`config.mk`:
```
export PLATFORM = asap7
export DESIGN_NAME = fetch_8bit
export DESIGN_NICKNAME = d
export VERILOG_FILES = /design/src/rtl/fetch_pkg.sv /design/src/rtl/fetch_fifo.sv /design/src/rtl/fetch_8bit.sv
export SDC_FILE = /design/constraint.sdc
export NUM_CORES = 1
export LEC_CHECK = 0
export BUFFER_PORTS_ARGS = -buffer_cell BUFx2_ASAP7_75t_R
export CAP_MARGIN = 20
export CORE_UTILIZATION = 40
export CORNER = TC
export CTS_CLUSTER_DIAMETER = 20
export DETAILED_ROUTE_END_ITERATION = 10
export GPL_ROUTABILITY_DRIVEN = 1
export SETUP_SLACK_MARGIN = 30.0
export SYNTH_ARGS = -nofsm -noshare
export SYNTH_HDL_FRONTEND = slang
export SYNTH_SLANG_ARGS = --single-unit
```
`constraint.sdc`:
```
# times in ps, capacitances in fF
create_clock -name clk -period 258 [get_ports clk]
set_input_delay 25.8 -clock clk [delete_from_list [all_inputs] [get_ports clk]]
set_output_delay 25.8 -clock clk [all_outputs]
set_load 5 [all_outputs]
```
`src/rtl/fetch_pkg.sv`:
```
// Shared definitions for the 8-bit instruction fetch block: the address
// width, the default parameter values and the fetch FSM state encoding.
package fetch_pkg;

  localparam int ADDR_W      = 8;
  localparam int DEF_INSTR_W = 16;
  localparam int DEF_DEPTH   = 2;

  // IDLE: free to accept a pc. WAIT: request outstanding and its data is
  // wanted. DROP: request outstanding but flushed, so its data is discarded.
  typedef enum logic [1:0] {
    IDLE = 2'd0,
    WAIT = 2'd1,
    DROP = 2'd2
  } fetch_state_t;

endpackage

```
`src/rtl/fetch_fifo.sv`:
```
// Small FIFO holding fetched {pc, instruction} entries until the decoder
// consumes them. Pushes into a full FIFO and pops from an empty FIFO are
// ignored. Clear empties the FIFO and takes priority over push and pop.
module fetch_fifo
  import fetch_pkg::*;
#(
  parameter int WIDTH = ADDR_W + DEF_INSTR_W,
  parameter int DEPTH = DEF_DEPTH
) (
  input  logic                       clk,
  input  logic                       reset,
  input  logic                       push,
  input  logic                       pop,
  input  logic                       clear,
  input  logic [WIDTH-1:0]           push_data,
  output logic [$clog2(DEPTH+1)-1:0] count,
  output logic [WIDTH-1:0]           head
);

  localparam int CNT_W = $clog2(DEPTH + 1);
  localparam int PTR_W = (DEPTH > 1) ? $clog2(DEPTH) : 1;
  localparam logic [CNT_W-1:0] FULL = CNT_W'(DEPTH);
  localparam logic [PTR_W-1:0] LAST = PTR_W'(DEPTH - 1);

  logic [WIDTH-1:0] mem [DEPTH];
  logic [PTR_W-1:0] wr_ptr;
  logic [PTR_W-1:0] rd_ptr;
  logic             do_push;
  logic             do_pop;

  // Wrapping increment that also works for depths that are not a power of two.
  function automatic logic [PTR_W-1:0] bump(input logic [PTR_W-1:0] p);
    return (p == LAST) ? '0 : p + PTR_W'(1);
  endfunction

  assign do_push = push && (count != FULL) && !clear;
  assign do_pop  = pop && (count != '0) && !clear;
  assign head    = mem[rd_ptr];

  // Pointer and occupancy bookkeeping; a simultaneous push and pop keeps count.
  // NOTE: sequential state uses non-blocking assignments so every flop
  // samples the values that existed before the clock edge.
  always_ff @(posedge clk or negedge reset) begin
    if (!reset) begin
      wr_ptr <= '0;
      rd_ptr <= '0;
      count  <= '0;
    end else if (clear) begin
      wr_ptr <= '0;
      rd_ptr <= '0;
      count  <= '0;
    end else begin
      if (do_push) wr_ptr <= bump(wr_ptr);
      if (do_pop)  rd_ptr <= bump(rd_ptr);
      case ({do_push, do_pop})
        2'b10:   count <= count + CNT_W'(1);
        2'b01:   count <= count - CNT_W'(1);
        default: count <= count;
      endcase
    end
  end

  // Entry storage written at the tail.
  // NOTE: storage is deliberately not reset; an entry is only ever observed
  // after it has been written, because count gates validity.
  always_ff @(posedge clk) begin
    if (do_push) mem[wr_ptr] <= push_data;
  end

endmodule

```
`src/rtl/fetch_8bit.sv`:
```
// Instruction fetch front end: takes pc values from the PC side, issues one
// memory read at a time and buffers returned instructions (with their pc)
// for the decoder. A flush drops buffered entries and any read in flight.
// Legal DEPTH values are 2..8.
module fetch_8bit
  import fetch_pkg::*;
#(
  parameter int INSTR_W = DEF_INSTR_W,
  parameter int DEPTH   = DEF_DEPTH
) (
  input  logic               clk,
  input  logic               reset,
  input  logic               req_valid,
  input  logic [7:0]         req_addr,
  output logic               req_ready,
  input  logic               flush,
  output logic               mem_req,
  output logic [7:0]         mem_addr,
  input  logic               mem_ack,
  input  logic [INSTR_W-1:0] mem_rdata,
  output logic               instr_valid,
  output logic [INSTR_W-1:0] instr,
  output logic [7:0]         instr_pc,
  input  logic               instr_ready
);

  localparam int ENTRY_W = ADDR_W + INSTR_W;
  localparam int CNT_W   = $clog2(DEPTH + 1);
  localparam logic [CNT_W-1:0] FULL = CNT_W'(DEPTH);

  fetch_state_t     state;
  logic             out_of_reset;
  logic [CNT_W-1:0] count;
  logic [ENTRY_W-1:0] head;
  logic             accept;
  logic             push;
  logic             pop;

  // Accepting only when a slot is free guarantees the returning word fits.
  assign req_ready   = out_of_reset && (state == IDLE) && !flush && (count < FULL);
  assign accept      = req_valid && req_ready;
  // mem_req is always high in WAIT, so an ack outside WAIT/DROP is stray.
  assign push        = (state == WAIT) && mem_ack && !flush;
  assign pop         = instr_valid && instr_ready && !flush;
  assign instr_valid = (count != '0);
  assign {instr_pc, instr} = head;

  // Holds req_ready low until the first clock edge after reset release.
  always_ff @(posedge clk or negedge reset) begin
    if (!reset) out_of_reset <= 1'b0;
    else        out_of_reset <= 1'b1;
  end

  // Fetch FSM with registered memory request and address.
  always_ff @(posedge clk or negedge reset) begin
    if (!reset) begin
      state    <= IDLE;
      mem_req  <= 1'b0;
      mem_addr <= 8'h00;
    end else begin
      case (state)
        IDLE: begin
          if (accept) begin
            mem_addr <= req_addr;
            mem_req  <= 1'b1;
            state    <= WAIT;
          end
        end
        WAIT: begin
          if (mem_ack) begin
            mem_req <= 1'b0;
            state   <= IDLE;
          end else if (flush) begin
            state <= DROP;
          end
        end
        DROP: begin
          if (mem_ack) begin
            mem_req <= 1'b0;
            state   <= IDLE;
          end
        end
        default: begin
          mem_req <= 1'b0;
          state   <= IDLE;
        end
      endcase
    end
  end

  fetch_fifo #(
    .WIDTH (ENTRY_W),
    .DEPTH (DEPTH)
  ) u_fifo (
    .clk       (clk),
    .reset     (reset),
    .push      (push),
    .pop       (pop),
    .clear     (flush),
    .push_data ({mem_addr, mem_rdata}),
    .count     (count),
    .head      (head)
  );

endmodule

```
==> results of run 1 <==
-- stage by stage --
step / utilization / instance area [um2]
after floorplan: - / 45.6
after global placement: 0.469 / 50.7
after detailed placement: 0.469 / 50.7
after CTS: 0.572 / 61.8
after global routing: 0.604 / 65.2
final: 0.604 / 65.2
-- where the power goes --
group	total, mW	internal (mW)	switching [mW]
registers	0.424	0.380	0.0439
clock network	0.216	0.102	0.114
logic	0.429	0.235	0.194
-- worst paths after layout --
kind | startpoint | cells past startpoint | to
setup / recovery | u_fifo.rd_ptr | 5 | instr[0]
hold / removal | mem_rdata[4] | 4 | u_fifo.mem[0][4]
setup reg to reg | state[1] | 6 | u_fifo.count[1]
hold reg to reg | u_fifo.mem[0][18] | 1 | u_fifo.mem[0][18]
max in group asynchronous | reset | 4 | mem_addr[5]
min in group asynchronous | reset | 4 | u_fifo.wr_ptr
-- worst register-to-register path: cells and delay by family, from the launching register on --
family                 cells  stage delay, ps
buffers and inverters      3              74
DFF                        1              70
and+or+nand+nor            3              91
-- logic make-up (layout without fill, tap and decap cells) --
logic type / count (synthesis) / after routing / share of synthesized area
buffers and inverters: 81 / 236 / 0.128
adders and majority gates: 1 / 1 / 0.00293
and+or+nand+nor: 104 / 110 / 0.216
AOI/OAI and AO/OA: 89 / 89 / 0.204
DFF: 64 / 64 / 0.448
other: 1 / 17 / 0.000977
-- flip-flops by register name (all words and copies together), names as in the netlist --
register       flops
u_fifo.count       2
mem_req            1
mem_addr           8
u_fifo.mem        48
out_of_reset       1
u_fifo.wr_ptr      1
state              2
u_fifo.rd_ptr      1
-- metal layers --
| metal | track usage | wire [um] |
|---|---|---|
| M4 | 0.0239 | 91 |
| M3 | 0.170 | 551 |
| M6 | 0 | 0 |
| M5 | 0.0270 | 34 |
| M2 | 0.178 | 423 |
| M7 | 0 | 0 |
-- repair_timing --
action                     4_1_cts  5_1_grt
setup endpoints to repair       85       94
hold endpoints to repair        55        0
pin swaps                       52       37
resized for setup              120       32
hold buffers                    39        0
cloned                          13        3
setup buffers                   16       19
-- cells in the final DEF (no fill, tap or decap), types with 4 or more instances in the layout --
| master | synthesis | final |
|---|---|---|
| INVx1_ASAP7_75t_R | 52 | 52 |
| DFFHQNx1_ASAP7_75t_R | 48 | 48 |
| NAND2x2_ASAP7_75t_R | 1 | 23 |
| AO21x1_ASAP7_75t_R | 7 | 7 |
| OR3x1_ASAP7_75t_R | 25 | 25 |
| OR4x1_ASAP7_75t_R | 5 | 4 |
| NAND2x1_ASAP7_75t_R | 36 | 17 |
| AO21x2_ASAP7_75t_R | 12 | 12 |
| DFFASRHQNx1_ASAP7_75t_R | 16 | 16 |
| AND3x1_ASAP7_75t_R | 27 | 27 |
| BUFx6f_ASAP7_75t_R | 9 | 52 |
| OA21x2_ASAP7_75t_R | 59 | 59 |
| AOI21x1_ASAP7_75t_R | 9 | 9 |
| TIEHIx1_ASAP7_75t_R | 1 | 17 |
| NOR2x2_ASAP7_75t_R | 1 | 4 |
| BUFx2_ASAP7_75t_R | 8 | 88 |
| BUFx3_ASAP7_75t_R | 1 | 28 |
-- cell type report --
| class | instances | share of cell area |
|---|---|---|
| tie cells | 17 | 0.0114 |
| clock buffers | 13 | 0.0221 |
| well taps | 76 | 0.0340 |
| multi-input cells | 200 | 0.323 |
| flip-flops and latches | 64 | 0.308 |
| inverters | 57 | 0.0405 |
| clock inverters | 3 | 0.00380 |
| repair buffers | 163 | 0.257 |
==> metrics list, run 1 <==
* Clk sink count: 64
- Largest delay contributor family on the critical path: buffers and inverters
- Headroom to the max-slew limit came out at 0.774.
- Synthesized area: 44.8 um2
* Number of pins with negative max-slew slack in the final report: 0
- Number of setup violations in the final report: 24
- By count the netlist is led by 59 x OA21x2_ASAP7_75t_R, 52 x INVx1_ASAP7_75t_R, 48 x DFFHQNx1_ASAP7_75t_R, 36 x NAND2x1_ASAP7_75t_R, 27 x AND3x1_ASAP7_75t_R.
- By instance count, the leading cell after synthesis is OA21x2_ASAP7_75t_R.
* Routed via count divided by cell count: 6.13
- The congestion estimate from routability-driven global placement came to 0.503.
- After legalization and detailed placement, the total HPWL measured just over 600 um.
- STA classifies the critical path endpoint as an output pin.
- The final layout contains routed wiring with a total length of about 1100 um.
- The min-delay analysis places its worst path in the category input pin to flip-flop.
- DRC: 0
- Number of top-level pins: 65
- Area Growth Syn to Fin: 45.7%
- Entering global routing, the biggest net connects 25 pins.
* Cell chain of the critical path: BUFx6f > BUFx12f > NAND2x1 > OA21x2 > BUFx6f
- Routed vias: ~3600
* Clk_skew: between 6 and 7 ps
* Remaining global-route overflow: 0
* Clock latency reported for the late side of the worst-skew pair: 64 ps
- Max Cap Viol: 0
* Yosys top cell area share: 0.313
* Average footprint of a synthesized cell: between 0.1 and 0.15 um2
- Slack of the worst reg-to-reg path: between 8 and 9 ps
* Antenna diode count: 0
* Clk root buf: BUFx2_ASAP7_75t_R
- Total power for the finished layout comes to 1.07 mW.
* H-tree Lvls: 3
- Clock-pin slew reported for the worst setup and hold paths after clock tree synthesis: 37 ps
- The tightest hold path in the finished design has a slack of 6.50 ps.
- Rows: 38
- The cell count after synthesis came out at 340.
- Setup slack after placement: about 16 ps
* Die ar.: 158 um2
- In this run the worst path has a maximum fanout of 8.
* DRC violation total after the first TritonRoute iteration: 43
- Width of the die: 12.6 um
- Classification of the worst setup path: flip-flop to output pin
* First-pass DRT Iterations: 2
* Sequential area share after synthesis: 0.448
* Y dimension of the die: about 13 um
* Final-layout fill cell count: 582
- The initial utilization of the core area, before any placement, comes to 0.414.
- Final period utilization: 1.03
- Violated checks: negative setup slack
* Largest area contributor in the netlist: DFFHQNx1_ASAP7_75t_R
- In the final timing run, aggregate negative setup slack is -109 ps.
* Multi-input gate area: 21.1 um2
- Post-synthesis register bit count: 64
- The number of placed instances, taps included, is 487.
- Kind of start point of the critical path: flip-flop
* Number of buffers and inverters on the critical path: 3
* CTS Buf Count: 9
- For this run, the number of Yosys warnings is 1.
* Post-synth cell types: 31
- Maximum VDD drop: 6.62 mV
- Based on the critical path, the design can be clocked at up to ~3.8 GHz.
- The clock passes through at most 2 buffers.
* Total global routing track utilization: 0.0818
* Arrival time reported for the critical path endpoint: 240 ps
* Drt wl/cell: 1.86 um
- Power per cell area: 16400 nW/um2
- The largest single stage delay on the critical path is between 60 and 70 ps.
* Cell leakage power: 68.5 nW
* Most instantiated flip-flop cell in the synthesis netlist: DFFHQNx1_ASAP7_75t_R
- Number of port buffers: 64
* TritonCTS clock tree: built
- Top cells by area in the synthesized netlist: DFFHQNx1_ASAP7_75t_R 31%, DFFASRHQNx1_ASAP7_75t_R 14%, OA21x2_ASAP7_75t_R 13%
- Run status: complete, but fails checks
- For this run, asynchronously set or reset flops after synthesis account for 0.250.
- For this design, the slowest cell found on the critical path is DFFASRHQNx1_ASAP7_75t_R.
- Final-report hold violation count: 0
- The smallest clock period supported by the final layout is computed as 265 ps.
* Worst path required time: 232 ps
* RSZ-0062 raised after global routing: true
* Number of standard cells in the layout, taps in and fillers out: 593
- Fraction of layout cells with a size suffix above 1: 0.559
* Cell type with the highest occurrence count on the critical path: BUFx6f_ASAP7_75t_R
- The first global-routing pass estimated 1670 um of wire.
- Worst Max-Slew Pin Slew: around 72 ps
- Setup WS post-layout: -7.42 ps
- Via count of the first global-routing pass: 3418
* Remaining antenna violation count: 0
* Area of all sequential standard cells: between 20 and 25 um2
- Core Footprint: 108 um2
* Nets: about 540
(Power assumes the default switching activity.)
==> run 2, diff against run 1 <==
ABC_AREA = 1   (was default)
CORE_MARGIN = 1   (was default)
==> run 2 against run 1 <==
Compared with the run above:
- the flow still finishes with violations (negative setup slack)
- hold slack worse by 0.67 ps
- clock power about the same
- via count fell by 5.6%
==> metrics list, run 2 <==
* Average footprint of a synthesized cell: 0.134 um2 (+1.9%)
* Final-layout fill cell count: 597 (+2.6%)
- After synthesis, the most frequently instantiated cells are 52 x NAND2x1_ASAP7_75t_R, 48 x DFFHQNx1_ASAP7_75t_R, 46 x INVx1_ASAP7_75t_R, 30 x OAI21x1_ASAP7_75t_R.
- The die span in x was 12.6 um (+0.29%).
* Clock-pin slew reported for the worst setup and hold paths after clock tree synthesis: 36 ps (about the same)
- The endpoint identified for the worst register-to-register timing path is u_fifo.mem[0][7].
- Total placed instance area: 52.0 um2 (+2.6%)
- The number of endpoints failing setup at the final stage is 24 (unchanged).
* Area of all sequential standard cells: 20.1 um2 (unchanged)
- Final wirelength: 924 um (-16%)
* Drt wl/cell: 1.53 um (-18%)
- The largest buffer count on any clock path is 2 (unchanged).
- Die ar.: 159 um2 (+0.57%)
- Setup slack after placement: 11.5 ps (-4.03 ps)
- Achievable frequency: 3.75 GHz (-0.50%)
* Maximum fanout encountered on the critical timing path: 7 (-1)
- Setup repair after global routing could not meet its margin everywhere.
- Crit. Startpoint: u_fifo.rd_ptr
* Total global routing track utilization: 0.0708 (-0.0111)
* DRC: 0 (unchanged)
- The half-perimeter wire length after detailed placement was 564 um (-7.6%).
- Most common library cell in the layout ignoring fill and taps: BUFx2_ASAP7_75t_R
- For this run, the leading register cell type out of synthesis is DFFHQNx1_ASAP7_75t_R.
* Slack of the worst reg-to-reg path: 10 ps (about the same)
- Ranked by flip-flop count, first place goes to u_fifo.mem.
- Destination of the critical timing path: instr_pc[3]
* Multi-input gate area: 23.4 um2 (+11%)
* Routed vias: 3432 (-5.6%)
- The worst setup path is captured at an output pin.
- The count of buffers from port buffering came to 64 (unchanged).
- Top cells by area in the synthesized netlist: DFFHQNx1_ASAP7_75t_R 31%, DFFASRHQNx1_ASAP7_75t_R 13%, NAND2x1_ASAP7_75t_R 10%
- Post-layout utilization of the core: 0.604 (+0.000617)
- Via count of the first global-routing pass: 3252 (-4.9%)
* Max reg flops: 48 (unchanged)
- The shortest clock period the worst path allows after layout was 267 ps (+1.34 ps).
- The share of async-settable or async-resettable flops after synthesis came to 0.250 (unchanged).
- The portion of the post-synthesis area used by sequential elements is 0.445 (-0.00305).
- Clock latency reported for the late side of the worst-skew pair: 64 ps (about the same)
- NAND2x1_ASAP7_75t_R is the most common cell in the netlist.
- The number of distinct standard cells referenced by the synthesized netlist is 31 (unchanged).
- Synthesized area: 45.1 um2 (+0.68%)
- Number of top-level pins: 65 (unchanged)
- The standard-cell row count was 39 (+2.6%).
- The effective utilization at floorplan is 0.404 (-0.00994).
- Nets: 552 (+1.8%)
* Remaining global-route overflow: 0 (unchanged)
- The count of cells along the worst register-to-register path was 8 (+2).
- Kind of start point of the critical path: flip-flop
- Post-synthesis register bit count: 64 (unchanged)
- The power density over the cells is 23700 nW/um2 (+44%).
* Final-report hold violation count: 0 (unchanged)
* Instance count along the most critical hold path: 5 (+1)
- The post-route worst hold slack was 5.83 ps (-0.666 ps).
- Start of the worst register-to-register path: u_fifo.count[0]
* Classification of the worst setup path: flip-flop to output pin
* Area Growth Syn to Fin: 49.5%
- The via density per instance is 5.67 (-7.5%).
* Largest area contributor in the netlist: DFFHQNx1_ASAP7_75t_R
- Core Footprint: 111 um2 (+3.2%)
- The arrival time at the worst endpoint came to 241 ps (about the same).
- Mapped Cells: 336 (-1.2%)
* Antenna diode count: 0 (unchanged)
- The post-route fraction of the period consumed by the critical path came to 1.03 (+0.00521).
- Max Cap Viol: 0 (unchanged)
* Pin count of the biggest net entering global routing: 28 (+12%)
* Fraction of layout cells with a size suffix above 1: 0.552 (-0.00681)
- Number of pins with negative max-slew slack in the final report: 0 (unchanged)
- The final reports fail on negative setup slack.
* Clk sink count: 64 (unchanged)
- The data required time of the worst path is 232 ps (about the same).
- Yosys top cell area share: 0.311 (-0.00212)
* Setup WS post-layout: -8.77 ps (-1.34 ps)
- DRC violation total after the first TritonRoute iteration: 58 (+35%)
- Clk root buf: BUFx2_ASAP7_75t_R
- Post-route cell area: 67.4 um2 (+3.3%)
- The number of warnings reported in the yosys synthesis log came to 1 (unchanged).
* Run status: complete, but fails checks
- The number of clock buffers inserted by TritonCTS is 9 (unchanged).
* Y dimension of the die: 12.6 um (+0.29%)
- The number of iterations in the first detailed-routing pass was 3 (+1).
- The global-route wire length before repair was 1470 um (-12%).
* Cell leakage power: 66.8 nW (-2.6%)
- The min-delay analysis places its worst path in the category input pin to flip-flop.
- Last weighted congestion value of the routability-driven placer: 0.531 (+5.5%)
* Most used cells in the layout excluding fill and tap cells: 119 x BUFx2_ASAP7_75t_R, 48 x DFFHQNx1_ASAP7_75t_R, 45 x NAND2x2_ASAP7_75t_R, 40 x BUFx3_ASAP7_75t_R, 38 x INVx1_ASAP7_75t_R
* Accumulated negative setup slack: -105 ps (+3.60 ps)
- The number of H-tree levels was 3 (unchanged).
- The setup skew after layout is 6.97 ps (+0.816 ps).
- Worst max-slew margin expressed relative to the limit: 0.772 (-0.00138)
- Maximum VDD drop: 8.95 mV (+35%)
* TritonCTS clock tree: built
- Largest registers: u_fifo.mem: 48 flops, mem_addr: 8 flops
- Worst Max-Slew Pin Slew: 72.8 ps (+0.442 ps)
* Remaining antenna violation count: 0 (unchanged)
-- run 2: where the power goes --
group	internal (mW)	switching (mW)
clock	0.109	0.105
sequential	0.458	0.0829
combinational	0.401	0.438
total	0.968	0.625
-- run 2: worst min-delay path by stage --
stage | slack (ps) | start | end
detailed placement | 38 | reset | state[1]
finish | 6 | req_addr[2] | mem_addr[2]
global route | -0.6 | req_addr[2] | mem_addr[2]
global placement | 38 | reset | out_of_reset
floorplan | 5 | reset | mem_addr[0]
CTS | 4 | req_addr[0] | mem_addr[0]
-- run 2: per-layer routing --
| metal | wire (um) | up-vias | GRT usage |
|---|---|---|---|
| M1 | - | 1410 | - |
| M2 | 372 | 1854 | 0.157 |
| M3 | 460 | 126 | 0.138 |
| M4 | 56 | 42 | 0.0257 |
| M5 | 34 | 0 | 0.0265 |
| M6 | 0 | 0 | 0 |
| M7 | 0 | - | 0 |
-- run 2: final cells by class --
| type | instances | area share |
|---|---|---|
| tap | 78 | 0.0338 |
| clock buffer | 15 | 0.0242 |
| timing repair buffer | 177 | 0.248 |
| inverter | 51 | 0.0374 |
| clock inverter | 1 | 0.00108 |
| tie | 17 | 0.0110 |
| sequential | 64 | 0.298 |
| multi-input combinational | 202 | 0.347 |
-- run 2: timing repair --
item	4_1_cts	5_1_grt
cloned	10	4
endpoints found under the setup margin	83	90
hold buffers	69	0
resized for setup	115	31
pin swaps	22	19
hold endpoints to repair	61	0
setup buffers	11	6
-- run 2: worst max-delay path, cell delays in order, from the launching register on --
cell                     delay (ps)
DFFASRHQNx1_ASAP7_75t_R          64
BUFx6f_ASAP7_75t_R               26
BUFx6f_ASAP7_75t_R               24
NOR2x1_ASAP7_75t_R               11
AO21x1_ASAP7_75t_R               24
BUFx3_ASAP7_75t_R                24
-- run 2: metrics by stage --
| stage | cells | power, mW |
|---|---|---|
| after floorplan | 352 | 1.07 |
| after global placement | 489 | 1.22 |
| after detailed placement | 489 | 1.22 |
| after CTS | 595 | 1.54 |
| after global routing | 605 | 1.65 |
| final | 605 | 1.59 |
-- run 2: kinds of logic (layout without fill, tap and decap cells) --
logic type               Yosys count  after routing  synth area share
AO/OA/AOI/OAI                    100            100             0.235
XOR/XNOR                           2              2           0.00712
adder cells (fa/ha/maj)            1              1           0.00291
buffers and inverters             70            244             0.101
flip-flops                        64             64             0.445
other                              1             17          0.000971
AND/OR/NAND/NOR                   98             99             0.208
==> run 3, diff against run 2 <==
CORE_UTILIZATION = 42   (was 40)
==> run 3 against run 2 <==
Compared with the run above:
- the flow still finishes with violations (negative setup slack)
- maximum frequency grew 0.59%
- first-iteration DRC count shrank 57%
- total power shrank 1.2%
- sequential share of layout area shrank 0.18 points
- cell area grew 0.61%
- flip-flop and latch count is the same
- clock-buffer cell count is the same
- combinational power is essentially flat
- critical path type unchanged
- critical endpoint is now instr_pc[5]
==> metrics list, run 3 (synthesis results as in run 2) <==
- The total number of clock tree sinks is 64 (unchanged).
- The number of vias after detailed routing was 3396 (-1.0%).
- TritonCTS clock tree: built
- M2 Routed Length: 351 um (-5.6%)
* Final-report hold violation count: 0 (unchanged)
* Rows: 38 (-2.6%)
- The final standard cell count with taps included and fillers excluded came to 599 (-0.99%).
- Drt wl/cell: 1.57 um (+2.6%)
* Antenna diode count: 0 (unchanged)
- Clock-pin slew reported for the worst setup and hold paths after clock tree synthesis: 33 ps (-3 ps)
- Final wirelength: 939 um (+1.6%)
* Classification of the worst setup path: flip-flop to output pin
- Max Cap Viol: 0 (unchanged)
- Total global routing track utilization: 0.0800 (+0.00925)
- Class of the most critical hold timing path: input pin to flip-flop
- Y dimension of the die: 12.4 um (-2.0%)
- Last weighted congestion value of the routability-driven placer: 0.509 (-4.1%)
- The maximum fanout count along the critical path was 12 (+5).
- Maximum VDD drop: 10.4 mV (+17%)
- The setup skew after layout was 6.35 ps (-0.620 ps).
* Core Footprint: 106 um2 (-5.0%)
* Fraction of layout cells with a size suffix above 1: 0.543 (-0.00916)
- Share of power burned in the clock network: 0.123 (-0.011)
- DRC violation total after the first TritonRoute iteration: 25 (-57%)
* DRC: 0 (unchanged)
- Leaving out fill and tap cells, the most frequent cell in the layout is BUFx2_ASAP7_75t_R.
- The M3 wirelength from detailed routing was 486 um (+5.7%).
* First-pass DRT Iterations: 3 (unchanged)
- Total length of routed M4 wires: 64 um (+14%)
* Number of setup violations in the final report: 41 (+71%)
- The remaining antenna violation count is 0 (unchanged).
* Remaining global-route overflow: 0 (unchanged)
- The power density over the cells was 23200 nW/um2 (-1.8%).
- The combinational fraction of design power came to 0.532 (+0.006).
- The normalized max-slew margin was 0.757 (-0.0150).
* Cell internal pwr: 0.949 mW (-1.9%)
* Number of pins with negative max-slew slack in the final report: 0 (unchanged)
- Via count of the first global-routing pass: 3485 (+7.2%)
* CTS Buf Count: 9 (unchanged)
* Pin count of the biggest net entering global routing: 17 (-39%)
- The data required time of the worst path came to 232 ps (about the same).
* Wire length of the first global-routing pass: 1550 um (+5.1%)
- Die ar.: 153 um2 (-4.0%)
- The effective utilization at floorplan was 0.426 (+0.0215).
- The total negative slack for setup checks was -133 ps (-27.8 ps).
* Final period demand of the worst path: 265 ps (-1.56 ps)
- Most used cells in the layout excluding fill and tap cells: 113 x BUFx2_ASAP7_75t_R, 48 x DFFHQNx1_ASAP7_75t_R, 44 x NAND2x2_ASAP7_75t_R, 43 x INVx1_ASAP7_75t_R, 36 x BUFx3_ASAP7_75t_R
* Number of port buffers: 64 (unchanged)
- Detailed placement HPWL: 552 um (-2.1%)
- The number of H-tree levels was 3 (unchanged).
- The fmax was 3.77 GHz (+0.59%).
* Net Switching: 0.625 mW (-0.14%)
* Cell count after placement: 488 (-0.20%)
- The clock latency of the later-clocked register in the worst-skew pair was 62 ps (-2 ps).
* Sequential share of power: 0.345 (+0.006)
- The total design power came to 1.57 mW (-1.2%).
- The fraction of power spent switching nets was 0.397 (+0.00433).
- The least setup slack across all paths after layout is -7.21 ps (+1.56 ps).
* Register bank with the most flops: u_fifo.mem
* Final period utilization: 1.03 (-0.00605)
- Width of the die: 12.4 um (-2.0%)
- Kind of start point of the critical path: flip-flop
* Largest registers: u_fifo.mem: 48 flops, mem_addr: 8 flops
- The flip-flop count of the largest register, all copies and words added came to 48 (unchanged).
* Slack of the worst reg-to-reg path: -1 ps (-11 ps)
* Run status: complete, but fails checks
* Post-route cell area: 67.8 um2 (+0.61%)
* Clk root buf: BUFx2_ASAP7_75t_R
* Routed via count divided by cell count: 5.67 (about the same)
* Arrival time reported for the critical path endpoint: 239 ps (-2 ps)
* RSZ-0062 raised after global routing: true
- The number of top-level pins was 65 (unchanged).
- From synthesis to final layout, the design area changed by 50.4%.
* Worst Setup End Kind: output pin
* Violated checks: negative setup slack
* Worst hold-check slack: 6.23 ps (+0.401 ps)
- Nets: 548 (-0.72%)
* Worst Max-Slew Pin Slew: 77.6 ps (+4.79 ps)
* Total placed instance area: 52.1 um2 (+0.17%)
- The static leakage came to 69.3 nW (+3.8%).
- Longest Clk Path Bufs: 2 (unchanged)
[run 3: power groups by stage]
stage	Sequential [mW]	Combinational, mW	Clock (mW)
2_1_floorplan	0.530	0.544	0
3_3_place_gp	0.539	0.681	0
3_5_place_dp	0.539	0.685	0
4_1_cts	0.526	0.800	0.197
5_1_grt	0.550	0.874	0.205
6_report	0.543	0.837	0.194
[run 3: area by class of cell]
cell class / instances / area (um2)
tap: 76 / 2.22
clock buffer: 15 / 1.44
sequential: 64 / 20.1
timing repair buffer: 173 / 17.2
tie: 17 / 0.744
inverter: 51 / 2.45
fill: 567 / 38.1
multi-input combinational: 202 / 23.6
clock inverter: 1 / 0.0729
[run 3: worst paths after layout]
path,end,from,depth (start not counted)
min in group asynchronous,u_fifo.rd_ptr,reset,4
worst max register to register,u_fifo.mem[0][19],u_fifo.count[1],8
worst max-delay path,instr_pc[5],u_fifo.rd_ptr,5
worst min-delay path,u_fifo.rd_ptr,instr_ready,4
max in group asynchronous,mem_addr[1],reset,4
worst min register to register,u_fifo.mem[1][1],u_fifo.mem[1][1],1
[run 3: what timing repair did]
item	4_1_cts	5_1_grt
pin swaps	13	13
endpoints found under the setup margin	82	86
hold buffers	63	1
setup buffers	13	4
gates resized for setup	118	33
cloned	14	0
hold endpoints to repair	63	1
[run 3: stage by stage]
stage	setup slack [ps]	utilization
after floorplan	11.6	-
after global routing	-19.8	0.640
after global placement	2.08	0.493
after CTS	-8.13	0.618
after detailed placement	-2.41	0.493
final	-7.21	0.640
[run 3: layer usage]
layer,track usage,share of wire
M4,0.0220,0.068
M5,0.0323,0.038
M7,0,0
M2,0.168,0.37
M3,0.168,0.52
M6,0,0
[run 3: critical path: stages, from the launching register on]
cell and delay (ps):
DFFASRHQNx1_ASAP7_75t_R 64, BUFx6f_ASAP7_75t_R 26, BUFx12f_ASAP7_75t_R 23, NOR2x1_ASAP7_75t_R 12
AO21x1_ASAP7_75t_R 24, BUFx3_ASAP7_75t_R 24
